<file path="config.mk">
export PLATFORM = ihp-sg13g2
export DESIGN_NAME = jk_ff_driver
export DESIGN_NICKNAME = d
export VERILOG_FILES = /design/src/rtl/jk_ff_driver.sv
export SDC_FILE = /design/constraint.sdc
export NUM_CORES = 1
export LEC_CHECK = 0
export ABC_AREA = 1
export BUFFER_PORTS_ARGS = -buffer_cell sg13g2_buf_4
export CAP_MARGIN = 0
export CORE_MARGIN = 35
export CORE_UTILIZATION = 45
export DETAILED_ROUTE_END_ITERATION = 12
export PLACE_DENSITY = 0.65
export SLEW_MARGIN = 40
export SYNTH_ARGS = -nofsm -noshare
export SYNTH_HDL_FRONTEND = slang
export SYNTH_SLANG_ARGS = --single-unit
</file>
<file path="constraint.sdc">
create_clock -name clk -period 1.4 [get_ports clk]
set_input_delay 0.07 -clock clk [delete_from_list [all_inputs] [get_ports clk]]
set_output_delay 0.07 -clock clk [all_outputs]
set_load 0.01 [all_outputs]
</file>
<file path="src/rtl/jk_ff_driver.sv">
// jk_ff_driver: FIFO-buffered J/K excitation driver that checks the flip-flop's q two cycles after issue.
// Optional JK_DRIVER_TOGGLE_EN drives state changes as toggles (j=k=1) instead of set/reset.
module jk_ff_driver #(
    parameter int DEPTH = 8,
    parameter int CNT_W = 8
) (
    input  logic             clk,
    input  logic             rst,
    input  logic             in_valid,
    input  logic             in_bit,
    output logic             in_ready,
    output logic             j,
    output logic             k,
    input  logic             q_fb,
    output logic             exp_q,
    output logic             busy,
    output logic             err,
    output logic [CNT_W-1:0] err_cnt
);
    localparam int AW = $clog2(DEPTH);
    logic [DEPTH-1:0] mem_q;
    logic [AW:0] wr_q, rd_q;
    logic j_q, k_q, j_d, k_d, exp_q_q, v1_q, e1_q, v2_q, e2_q, err_q;
    logic [CNT_W-1:0] cnt_q;
    logic empty, full, push, pop, t, mis;
    assign empty    = wr_q == rd_q;
    assign full     = (wr_q[AW] != rd_q[AW]) && (wr_q[AW-1:0] == rd_q[AW-1:0]);
    assign push     = in_valid && !full;
    assign pop      = !empty;
    assign t        = mem_q[rd_q[AW-1:0]];
    assign mis      = v2_q && (q_fb != e2_q);
    assign in_ready = !full;
    assign j        = j_q;
    assign k        = k_q;
    assign exp_q    = exp_q_q;
    assign busy     = !empty || v1_q || v2_q;
    assign err      = err_q;
    assign err_cnt  = cnt_q;
    always_comb begin
`ifdef JK_DRIVER_TOGGLE_EN
        j_d = pop && (exp_q_q != t);
        k_d = pop && (exp_q_q != t);
`else
        j_d = pop && !exp_q_q && t;
        k_d = pop && exp_q_q && !t;
`endif
    end
    always_ff @(posedge clk) begin
        if (push) mem_q[wr_q[AW-1:0]] <= in_bit;
    end
    always_ff @(posedge clk) begin
        if (rst) begin
            wr_q    <= '0;
            rd_q    <= '0;
            j_q     <= 1'b0;
            k_q     <= 1'b0;
            exp_q_q <= 1'b0;
            v1_q    <= 1'b0;
            e1_q    <= 1'b0;
            v2_q    <= 1'b0;
            e2_q    <= 1'b0;
            err_q   <= 1'b0;
            cnt_q   <= '0;
        end else begin
            if (push) wr_q <= wr_q + 1'b1;
            if (pop) rd_q <= rd_q + 1'b1;
            if (pop) exp_q_q <= t;
            j_q  <= j_d;
            k_q  <= k_d;
            v1_q <= pop;
            e1_q <= t;
            v2_q <= v1_q;
            e2_q <= e1_q;
            // Sticky flag plus saturating mismatch counter
            if (mis) err_q <= 1'b1;
            if (mis && !(&cnt_q)) cnt_q <= cnt_q + 1'b1;
        end
    end
endmodule

</file>
==> results of run 1 <==
-- per-stage QoR --
stage | total power, W | setup WS, ns | instances | hold WS [ns]
finish | 0.00234 | 0.199 | 257 | 0.0520
global route | 0.00246 | 0.0760 | 257 | 0.0501
global placement | 0.00192 | 0.290 | 247 | 0.222
detailed placement | 0.00192 | 0.290 | 247 | 0.224
floorplan | 0.00179 | 0.404 | 227 | 0.129
CTS | 0.00236 | 0.167 | 257 | 0.0355
-- registers in the layout (all words and copies together), names as in the netlist --
| signal | flops |
|---|---|
| e1_q | 1 |
| e2_q | 1 |
| err | 1 |
| err_cnt | 8 |
| exp_q | 1 |
| j | 1 |
| k | 1 |
| mem_q | 8 |
| rd_q | 4 |
| v1_q | 1 |
| v2_q | 1 |
| wr_q | 4 |
-- synth_stat cells (all sizes together), types with 3 or more instances --
cell	count	area, um^2
nand3	19	172
o21ai	7	63.5
a21oi	10	90.7
dfrbpq	32	1570
nor2	32	258
xor2	4	58.1
nand2	36	269
xnor2	3	43.5
nor2b	3	30.8
nand4	6	65.3
inv	22	122
nor3	8	94.3
nand2b	5	45.4
buf	4	68.9
-- report_power, final --
group	internal, W	switching [W]
sequential	0.00143	0.0000666
clock	0.000234	0.000196
combinational	0.000179	0.000233
total	0.00184	0.000496
-- layout make-up --
type	instances	area (um^2)
repair buffers	25	321
flip-flops and latches	32	1570
fillers	366	2560
multi-input cells	137	1240
inverters	22	122
tie cells	32	232
clock buffers	9	131
-- cells by family after synthesis --
kind of cell	share of synthesized area, %
AOI/OAI and AO/OA	5.50
xor gates and xnor gates	3.39
buffers and inverters	6.35
DFF	52.2
other	0.242
and+or+nand+nor	32.3
-- cell usage in the layout (no fill, tap or decap), types with 3 or more instances in the layout --
master,synthesis,layout
nor3_2,3,3
xnor2_1,3,3
nand2_1,34,34
nor2_2,7,7
tiehi,1,32
nand2b_1,5,5
nand3_1,19,19
nor2_1,25,25
nand4_1,6,6
a21oi_1,10,10
dfrbpq_1,32,32
buf_1,1,6
nor3_1,5,5
o21ai_1,7,7
buf_4,1,27
xor2_1,4,4
inv_1,21,21
-- worst min path at each step --
stage	startpoint	to	slack (ns)	depth (start not counted)
6_report	in_bit	mem_q[4]$_DFFE_PP_	0.05	3
5_1_grt	in_bit	mem_q[2]$_DFFE_PP_	0.05	3
4_1_cts	in_bit	mem_q[4]$_DFFE_PP_	0.04	3
3_5_place_dp	rst	wr_q[2]$_SDFFE_PP0P_	0.22	2
3_3_place_gp	rst	wr_q[2]$_SDFFE_PP0P_	0.22	2
2_1_floorplan	rst	rd_q[1]$_SDFFE_PP0N_	0.13	1
-- critical path, stage by stage, from the launching register on --
cell      delay (ns)
dfrbpq_1        0.25
xnor2_1         0.13
nand2_1         0.09
nor3_2          0.21
nand3b_1        0.13
buf_4           0.10
-- layer usage --
metal / vias up / wire (um)
Metal3: 8 / 2200
Metal1: 749 / -
Metal4: 0 / 13
Metal5: - / 0
Metal2: 512 / 2680
==> out/metrics.csv, run 1 <==
metric;value;unit
finalCritPeriodShare;85.8;%
cts_max_level;3;
antenna_found_initial;0;
slew_viol_final;0;
avgSynthCellArea;15.3;um^2
root_buffer;buf_4;
syn_inst;196;
grt_pass1_vias;1364;
worst-slew-pin-transition;0.243;ns
grt_setup_unrepaired;no;
grt_max_degree;9;
grtUsagemetal3;5.18;%
hold_viol;0;
worst_setup_path_start_kind;flip-flop;
clock_skew;0.00517;ns
synth.distinct_cells;25;
timing.rr.end;err_cnt[2]$_SDFFE_PP0P_;
final_cell_area;3610;um^2
track_usage;3.10;%
dr.pass1.iters;4;
cts_repair_resize_count;0;
die_y;152;um
mappedNetlistArea;3000;um^2
power.leakage;170;nW
fin_crit;1.20;ns
fin_util;58.5;%
max_freq;833;MHz
via_per_inst;4.94;
overflow;0;
crit_end;busy;
tns;0;ns
diodes;0;
io_buffers;18;
worstPathRequired;1.33;ns
io-pin-count;19;
max_slew_margin;90.3;%
ir_drop;5.64;mV
die_area;23000;um^2
grt_use_metal4;0;%
wl_per_cell;19.0;um
cp_data_arrival_time;1.13;ns
startpoint;rd_q[1]$_SDFFE_PP0N_;
drt_iter0_markers;84;
dieWidth;152;um
r2r_cells;7;
syn_to_final_growth;20.3;%
cp-end-kind;primary output;
place.gp.congestion;0.494;
ys_seq_area_share;52.2;%
maxCapViolations;0;
hp-class;input port to flip-flop;
yosys_register_bits;32;
postCtsSetupBuffers;0;
initial_core_util;48.6;%
drt-total-wl;4900;um
status;complete, no violations;
ant_nets;0;
cts_tree;done;
dr_total_vias;1269;
dp_hpwl;3900;um
ys.flop_type;dfrbpq_1;
powerDensity;647;nW/um^2
cts_buffer_depth;2;
top_usage_layer;Metal2;
nWellTaps;0;
drive_above_1_share;16.0;%
r2r_slack;0.29;ns
rows;20;
numCtsBuffers;9;
clk_latency;0.22;ns
drc;0;
clock-sinks;32;
clk_pin_slew;0.04;ns
worstSetupPathType;flip-flop to primary output;
placed_cell_area;3460;um^2
ys_warn_count;1;
nNetsFinal;264;
r2r-start;err_cnt[1]$_SDFFE_PP0P_;
drv_fanout;0;
coreArea;6170;um^2
postCtsHoldBufs;1;
crit_fanout;7;
grt_pass1_wl;8140;um
setup_viol;0;
use_metal2;7.46;%
Note: power is estimated with default switching activity, not from simulation.
==> run 2, diff against run 1 <==
--- a/config.mk
+++ b/config.mk
@@ -8,10 +8,12 @@
 export ABC_AREA = 1
 export BUFFER_PORTS_ARGS = -buffer_cell sg13g2_buf_4
 export CAP_MARGIN = 0
+export CELL_PAD_IN_SITES_DETAIL_PLACEMENT = 1
+export CELL_PAD_IN_SITES_GLOBAL_PLACEMENT = 2
 export CORE_MARGIN = 35
-export CORE_UTILIZATION = 45
+export CORE_UTILIZATION = 38
 export DETAILED_ROUTE_END_ITERATION = 12
-export PLACE_DENSITY = 0.65
+export PLACE_DENSITY_LB_ADDON = 0.1
 export SLEW_MARGIN = 40
 export SYNTH_ARGS = -nofsm -noshare
 export SYNTH_HDL_FRONTEND = slang
==> run 2 against run 1 <==
Utilization down 9.6 points. Register-to-register slack worse by 0.03 ns. Die area is 9.7% higher. Sequential cell count unchanged. Worst setup slack worse by 0.064 ns. Critical path depth is the same. Global-route usage barely moved. Critical path type unchanged. Largest power group unchanged. Count of clock-buffer cells in the layout did not move.
==> out/metrics.csv, run 2 (synthesized netlist as in run 1, its figures left out) <==
metric;value;unit
hp-class;input port to flip-flop;
r2r_slack;0.26;ns
power.leakage;224;nW
finalCritPeriodShare;90.4;%
final_cell_mix;nand2_1, dfrbpq_1, tiehi;
drive_above_1_share;16.0;%
hold_viol;0;
holdCritStartpoint;in_bit;
drt_iter0_markers;71;
timing.rr.end;err_cnt[2]$_SDFFE_PP0P_;
min_path_cells;3;
max_slew_margin;88.8;%
final_cells;257;
tns;0;ns
drv_fanout;0;
final_common_cell;nand2_1;
n_fill_cell;540;
coreArea;7380;um^2
worstPathRequired;1.33;ns
nWellTaps;0;
dr_total_vias;1332;
clock_skew;0.00537;ns
grt_setup_unrepaired;no;
status;complete, no violations;
overflow;0;
numCtsBuffers;9;
syn_to_final_growth;20.3;%
grt_pass1_wl;8920;um
drc;0;
postCtsSetupBuffers;0;
wl_per_cell;21.9;um
die_area;25200;um^2
pwr-share-clk;19.2;%
root_buffer;buf_4;
ir_drop;3.51;mV
cts_buffer_depth;2;
via_per_inst;5.18;
r2r_cells;7;
die_y;159;um
worst_setup_path_start_kind;flip-flop;
grt_pass1_vias;1410;
cts_tree;done;
intPower;0.00184;W
worst-slew-pin-transition;0.281;ns
seqCellArea;1570;um^2
cp-end-kind;primary output;
netSwitchingPower;0.000529;W
slew_viol_final;0;
r2r-start;err_cnt[0]$_SDFFE_PP0P_;
io_buffers;18;
switching_share;22.4;%
rows;22;
grt_max_degree;9;
final_cell_area;3610;um^2
initial_core_util;40.6;%
diodes;0;
placed_cell_area;3460;um^2
clock-sinks;32;
ant_nets;0;
crit_fanout;7;
dr.pass1.iters;4;
min_to;mem_q[5]$_DFFE_PP_;
p_comb_share;17.5;%
nNetsFinal;264;
clk_latency;0.22;ns
multi_input_area;1240;um^2
setup_viol;0;
clk_pin_slew;0.04;ns
seqPwrFrac;63.2;%
place.gp.congestion;0.497;
max_freq;790;MHz
worstSetupPathType;flip-flop to primary output;
maxCapViolations;0;
powerDensity;656;nW/um^2
cp_data_arrival_time;1.20;ns
antenna_found_initial;0;
dieWidth;159;um
fin_crit;1.27;ns
cts_max_level;3;
track_usage;3.11;%
drt-total-wl;5630;um
dp_cells;247;
io-pin-count;19;
dp_hpwl;4540;um
run 2: cell counts in the layout (fill, tap and decap cells not counted):
No cell type changed its count.
run 2: power by group through the flow:
stage | Clock (W) | Sequential [W] | Combinational (W)
floorplan | 0 | 0.00148 | 0.000309
global placement | 0 | 0.00151 | 0.000405
detailed placement | 0 | 0.00152 | 0.000416
CTS | 0.000470 | 0.00150 | 0.000421
global route | 0.000504 | 0.00151 | 0.000466
finish | 0.000455 | 0.00150 | 0.000415
run 2: worst max-delay path: stages, from the launching register on:
cell      delay (ns)
dfrbpq_1        0.25
xnor2_1         0.14
nand2_1         0.09
nor3_2          0.24
nand3b_1        0.14
buf_4           0.11
run 2: how the worst max path moves through the flow:
stage / from / endpoint
4_1_cts: rd_q[0]$_SDFFE_PP0N_ / busy
3_3_place_gp: rd_q[0]$_SDFFE_PP0N_ / rd_q[2]$_SDFFE_PP0N_
6_report: rd_q[1]$_SDFFE_PP0N_ / busy
5_1_grt: rd_q[0]$_SDFFE_PP0N_ / busy
2_1_floorplan: err_cnt[1]$_SDFFE_PP0P_ / err_cnt[1]$_SDFFE_PP0P_
3_5_place_dp: err_cnt[1]$_SDFFE_PP0P_ / err_cnt[2]$_SDFFE_PP0P_
run 2: final cells by class:
| type | count | area share (%) |
|---|---|---|
| multi-input cells | 137 | 34.2 |
| flip-flops and latches | 32 | 43.4 |
| tie cells | 32 | 6.44 |
| clock buffers | 9 | 3.62 |
| repair buffers | 25 | 8.90 |
| inverters | 22 | 3.37 |
run 2: repair_timing:
action | in CTS | in global routing
hold buffers | 1 | 0
resized for setup | 0 | 0
setup endpoints to repair | 0 | 0
hold endpoints to repair | 3 | 0
run 2: routing by layer:
metal / GRT usage, % / routed length, um / up-vias
Metal4: 0 / 17 / 0
Metal1: - / - / 754
Metal5: 0 / 0 / -
Metal2: 7.26 / 2980 / 574
Metal3: 5.37 / 2630 / 4
run 2: stage by stage:
step | util (%) | hold slack (ns) | power [W] | setup slack, ns
6_report | 48.9 | 0.0534 | 0.00237 | 0.135
3_3_place_gp | 46.9 | 0.235 | 0.00192 | 0.306
2_1_floorplan | - | 0.129 | 0.00179 | 0.404
3_5_place_dp | 46.9 | 0.231 | 0.00193 | 0.256
5_1_grt | 48.9 | 0.0421 | 0.00248 | 0.0191
4_1_cts | 48.9 | 0.0432 | 0.00239 | 0.105
==> run 3, diff against run 2 <==
--- a/config.mk
+++ b/config.mk
@@ -12,6 +12,7 @@
 export CELL_PAD_IN_SITES_GLOBAL_PLACEMENT = 2
 export CORE_MARGIN = 35
 export CORE_UTILIZATION = 38
+export CTS_BUF_LIST = sg13g2_buf_16
 export DETAILED_ROUTE_END_ITERATION = 12
 export PLACE_DENSITY_LB_ADDON = 0.1
 export SLEW_MARGIN = 40
==> run 3 against run 2 <==
Total power increased by 34%. Worst hold slack improved by 0.012 ns. Clock skew is 0.0038 ns lower. Critical path depth unchanged. Sequential power hardly changed. Critical path type unchanged. Largest cell class unchanged. Largest power group unchanged.
==> out/metrics.csv, run 3 (synthesized netlist as in run 1, its figures left out) <==
metric;value;unit
pwr-share-clk;39.6;%
intPower;0.00254;W
worst-slew-pin-transition;0.273;ns
power;0.00317;W
rows;22;
io_buffers;18;
overflow;0;
max_slew_margin;89.1;%
grt_pass1_wl;9000;um
grt_pass1_vias;1409;
numCtsBuffers;9;
clk_pin_slew;0.02;ns
postCtsSetupBuffers;0;
drt-total-wl;5650;um
whs;0.0654;ns
drive_above_1_share;16.0;%
tns;0;ns
worstPathRequired;1.33;ns
switching_share;20.0;%
max_freq;839;MHz
finalCritPeriodShare;85.1;%
setup_viol;0;
ant_nets;0;
nNetsFinal;263;
via_per_inst;5.14;
root_buffer;buf_16;
hp-class;input port to flip-flop;
clock-sinks;32;
dp_hpwl;4540;um
drc;0;
r2r-start;err_cnt[1]$_SDFFE_PP0P_;
slowest_delay;0.25;ns
drt_iter0_markers;77;
worstSetupPathType;flip-flop to primary output;
power.leakage;217;nW
hold_viol;0;
final_cell_area;3870;um^2
postCtsHoldBufs;0;
cts_repair_resize_count;0;
grt_max_degree;9;
grt_setup_unrepaired;no;
final_common_cell;nand2_1;
slew_viol_final;0;
placed_cell_area;3460;um^2
dr.pass1.iters;3;
diodes;0;
netSwitchingPower;0.000636;W
min_path_cells;2;
cts_buffer_depth;2;
track_usage;3.10;%
cp_data_arrival_time;1.12;ns
r2r_slack;0.27;ns
cp-end-kind;primary output;
dieWidth;159;um
cts_tree;done;
die_y;159;um
syn_to_final_growth;29.0;%
fin_crit;1.19;ns
place.gp.congestion;0.497;
holdCritStartpoint;rst;
io-pin-count;19;
p_comb_share;13.0;%
antenna_found_initial;0;
final_cell_mix;nand2_1, dfrbpq_1, tiehi;
wl_per_cell;22.1;um
status;complete, no violations;
r2r_cells;7;
timing.rr.end;err_cnt[2]$_SDFFE_PP0P_;
die_area;25200;um^2
crit_fanout;7;
worst_setup_path_start_kind;flip-flop;
maxCapViolations;0;
clk_latency;0.16;ns
dr_total_vias;1317;
seqPwrFrac;47.4;%
critPathSlowestCell;dfrbpq_1;
fin_util;52.4;%
initial_core_util;40.6;%
clock_skew;0.00154;ns
min_to;rd_q[3]$_SDFFE_PP0N_;
powerDensity;820;nW/um^2
nWellTaps;0;
ir_drop;3.51;mV
coreArea;7380;um^2
cts_max_level;3;
crit_chain;xnor2_1, nand2_1, nor3_2, nand3b_1, buf_4;
drv_fanout;0;
==> run 3: cell types whose count changed in the layout (fill, tap and decap cells not counted) <==
cell	before	now
buf_16	0	9
dlygate4sd3_1	1	0
buf_4	27	18
==> run 3: stage by stage <==
stage                     instances  setup WS, ns
after floorplan                 227         0.404
after global placement          247         0.306
after detailed placement        247         0.256
after CTS                       256         0.172
after global routing            256        0.0990
final                           256         0.209
==> run 3: how the worst max path moves through the flow <==
stage | from | endpoint | slack (ns) | depth (start not counted)
final | rd_q[1]$_SDFFE_PP0N_ | busy | 0.21 | 5
after global routing | rd_q[1]$_SDFFE_PP0N_ | busy | 0.1 | 5
after CTS | rd_q[1]$_SDFFE_PP0N_ | busy | 0.17 | 5
after detailed placement | err_cnt[1]$_SDFFE_PP0P_ | err_cnt[2]$_SDFFE_PP0P_ | 0.26 | 7
after global placement | rd_q[0]$_SDFFE_PP0N_ | rd_q[2]$_SDFFE_PP0N_ | 0.31 | 7
after floorplan | err_cnt[1]$_SDFFE_PP0P_ | err_cnt[1]$_SDFFE_PP0P_ | 0.40 | 7
==> run 3: critical path: cells and delay by family, from the launching register on <==
family                 cells  cell delay [ns]
AND/OR/NAND/NOR            3             0.46
flip-flops                 1             0.25
XOR/XNOR                   1             0.14
buffers and inverters      1             0.11
==> run 3: power groups by stage <==
stage               registers, W  logic [W]  clock network, W
finish                   0.00151   0.000413           0.00126
global route             0.00152   0.000465           0.00131
CTS                      0.00151   0.000421           0.00128
detailed placement       0.00152   0.000416                 0
global placement         0.00151   0.000405                 0
floorplan                0.00148   0.000309                 0
==> run 3: per-layer routing <==
layer   global-route usage [%]  up-vias  routed length (um)
Metal1                       -      750                   -
Metal2                    7.43      561                3020
Metal3                    5.21        6                2600
Metal4                       0        0                  31
Metal5                       0        -                   0
==> run 3: cell type report <==
| cell class | count | area [um^2] |
|---|---|---|
| Tie cell | 32 | 232 |
| Multi-Input combinational cell | 137 | 1240 |
| Inverter | 22 | 122 |
| Timing Repair Buffer | 24 | 305 |
| Fill cell | 518 | 3510 |
| Clock buffer | 9 | 408 |
| Sequential cell | 32 | 1570 |
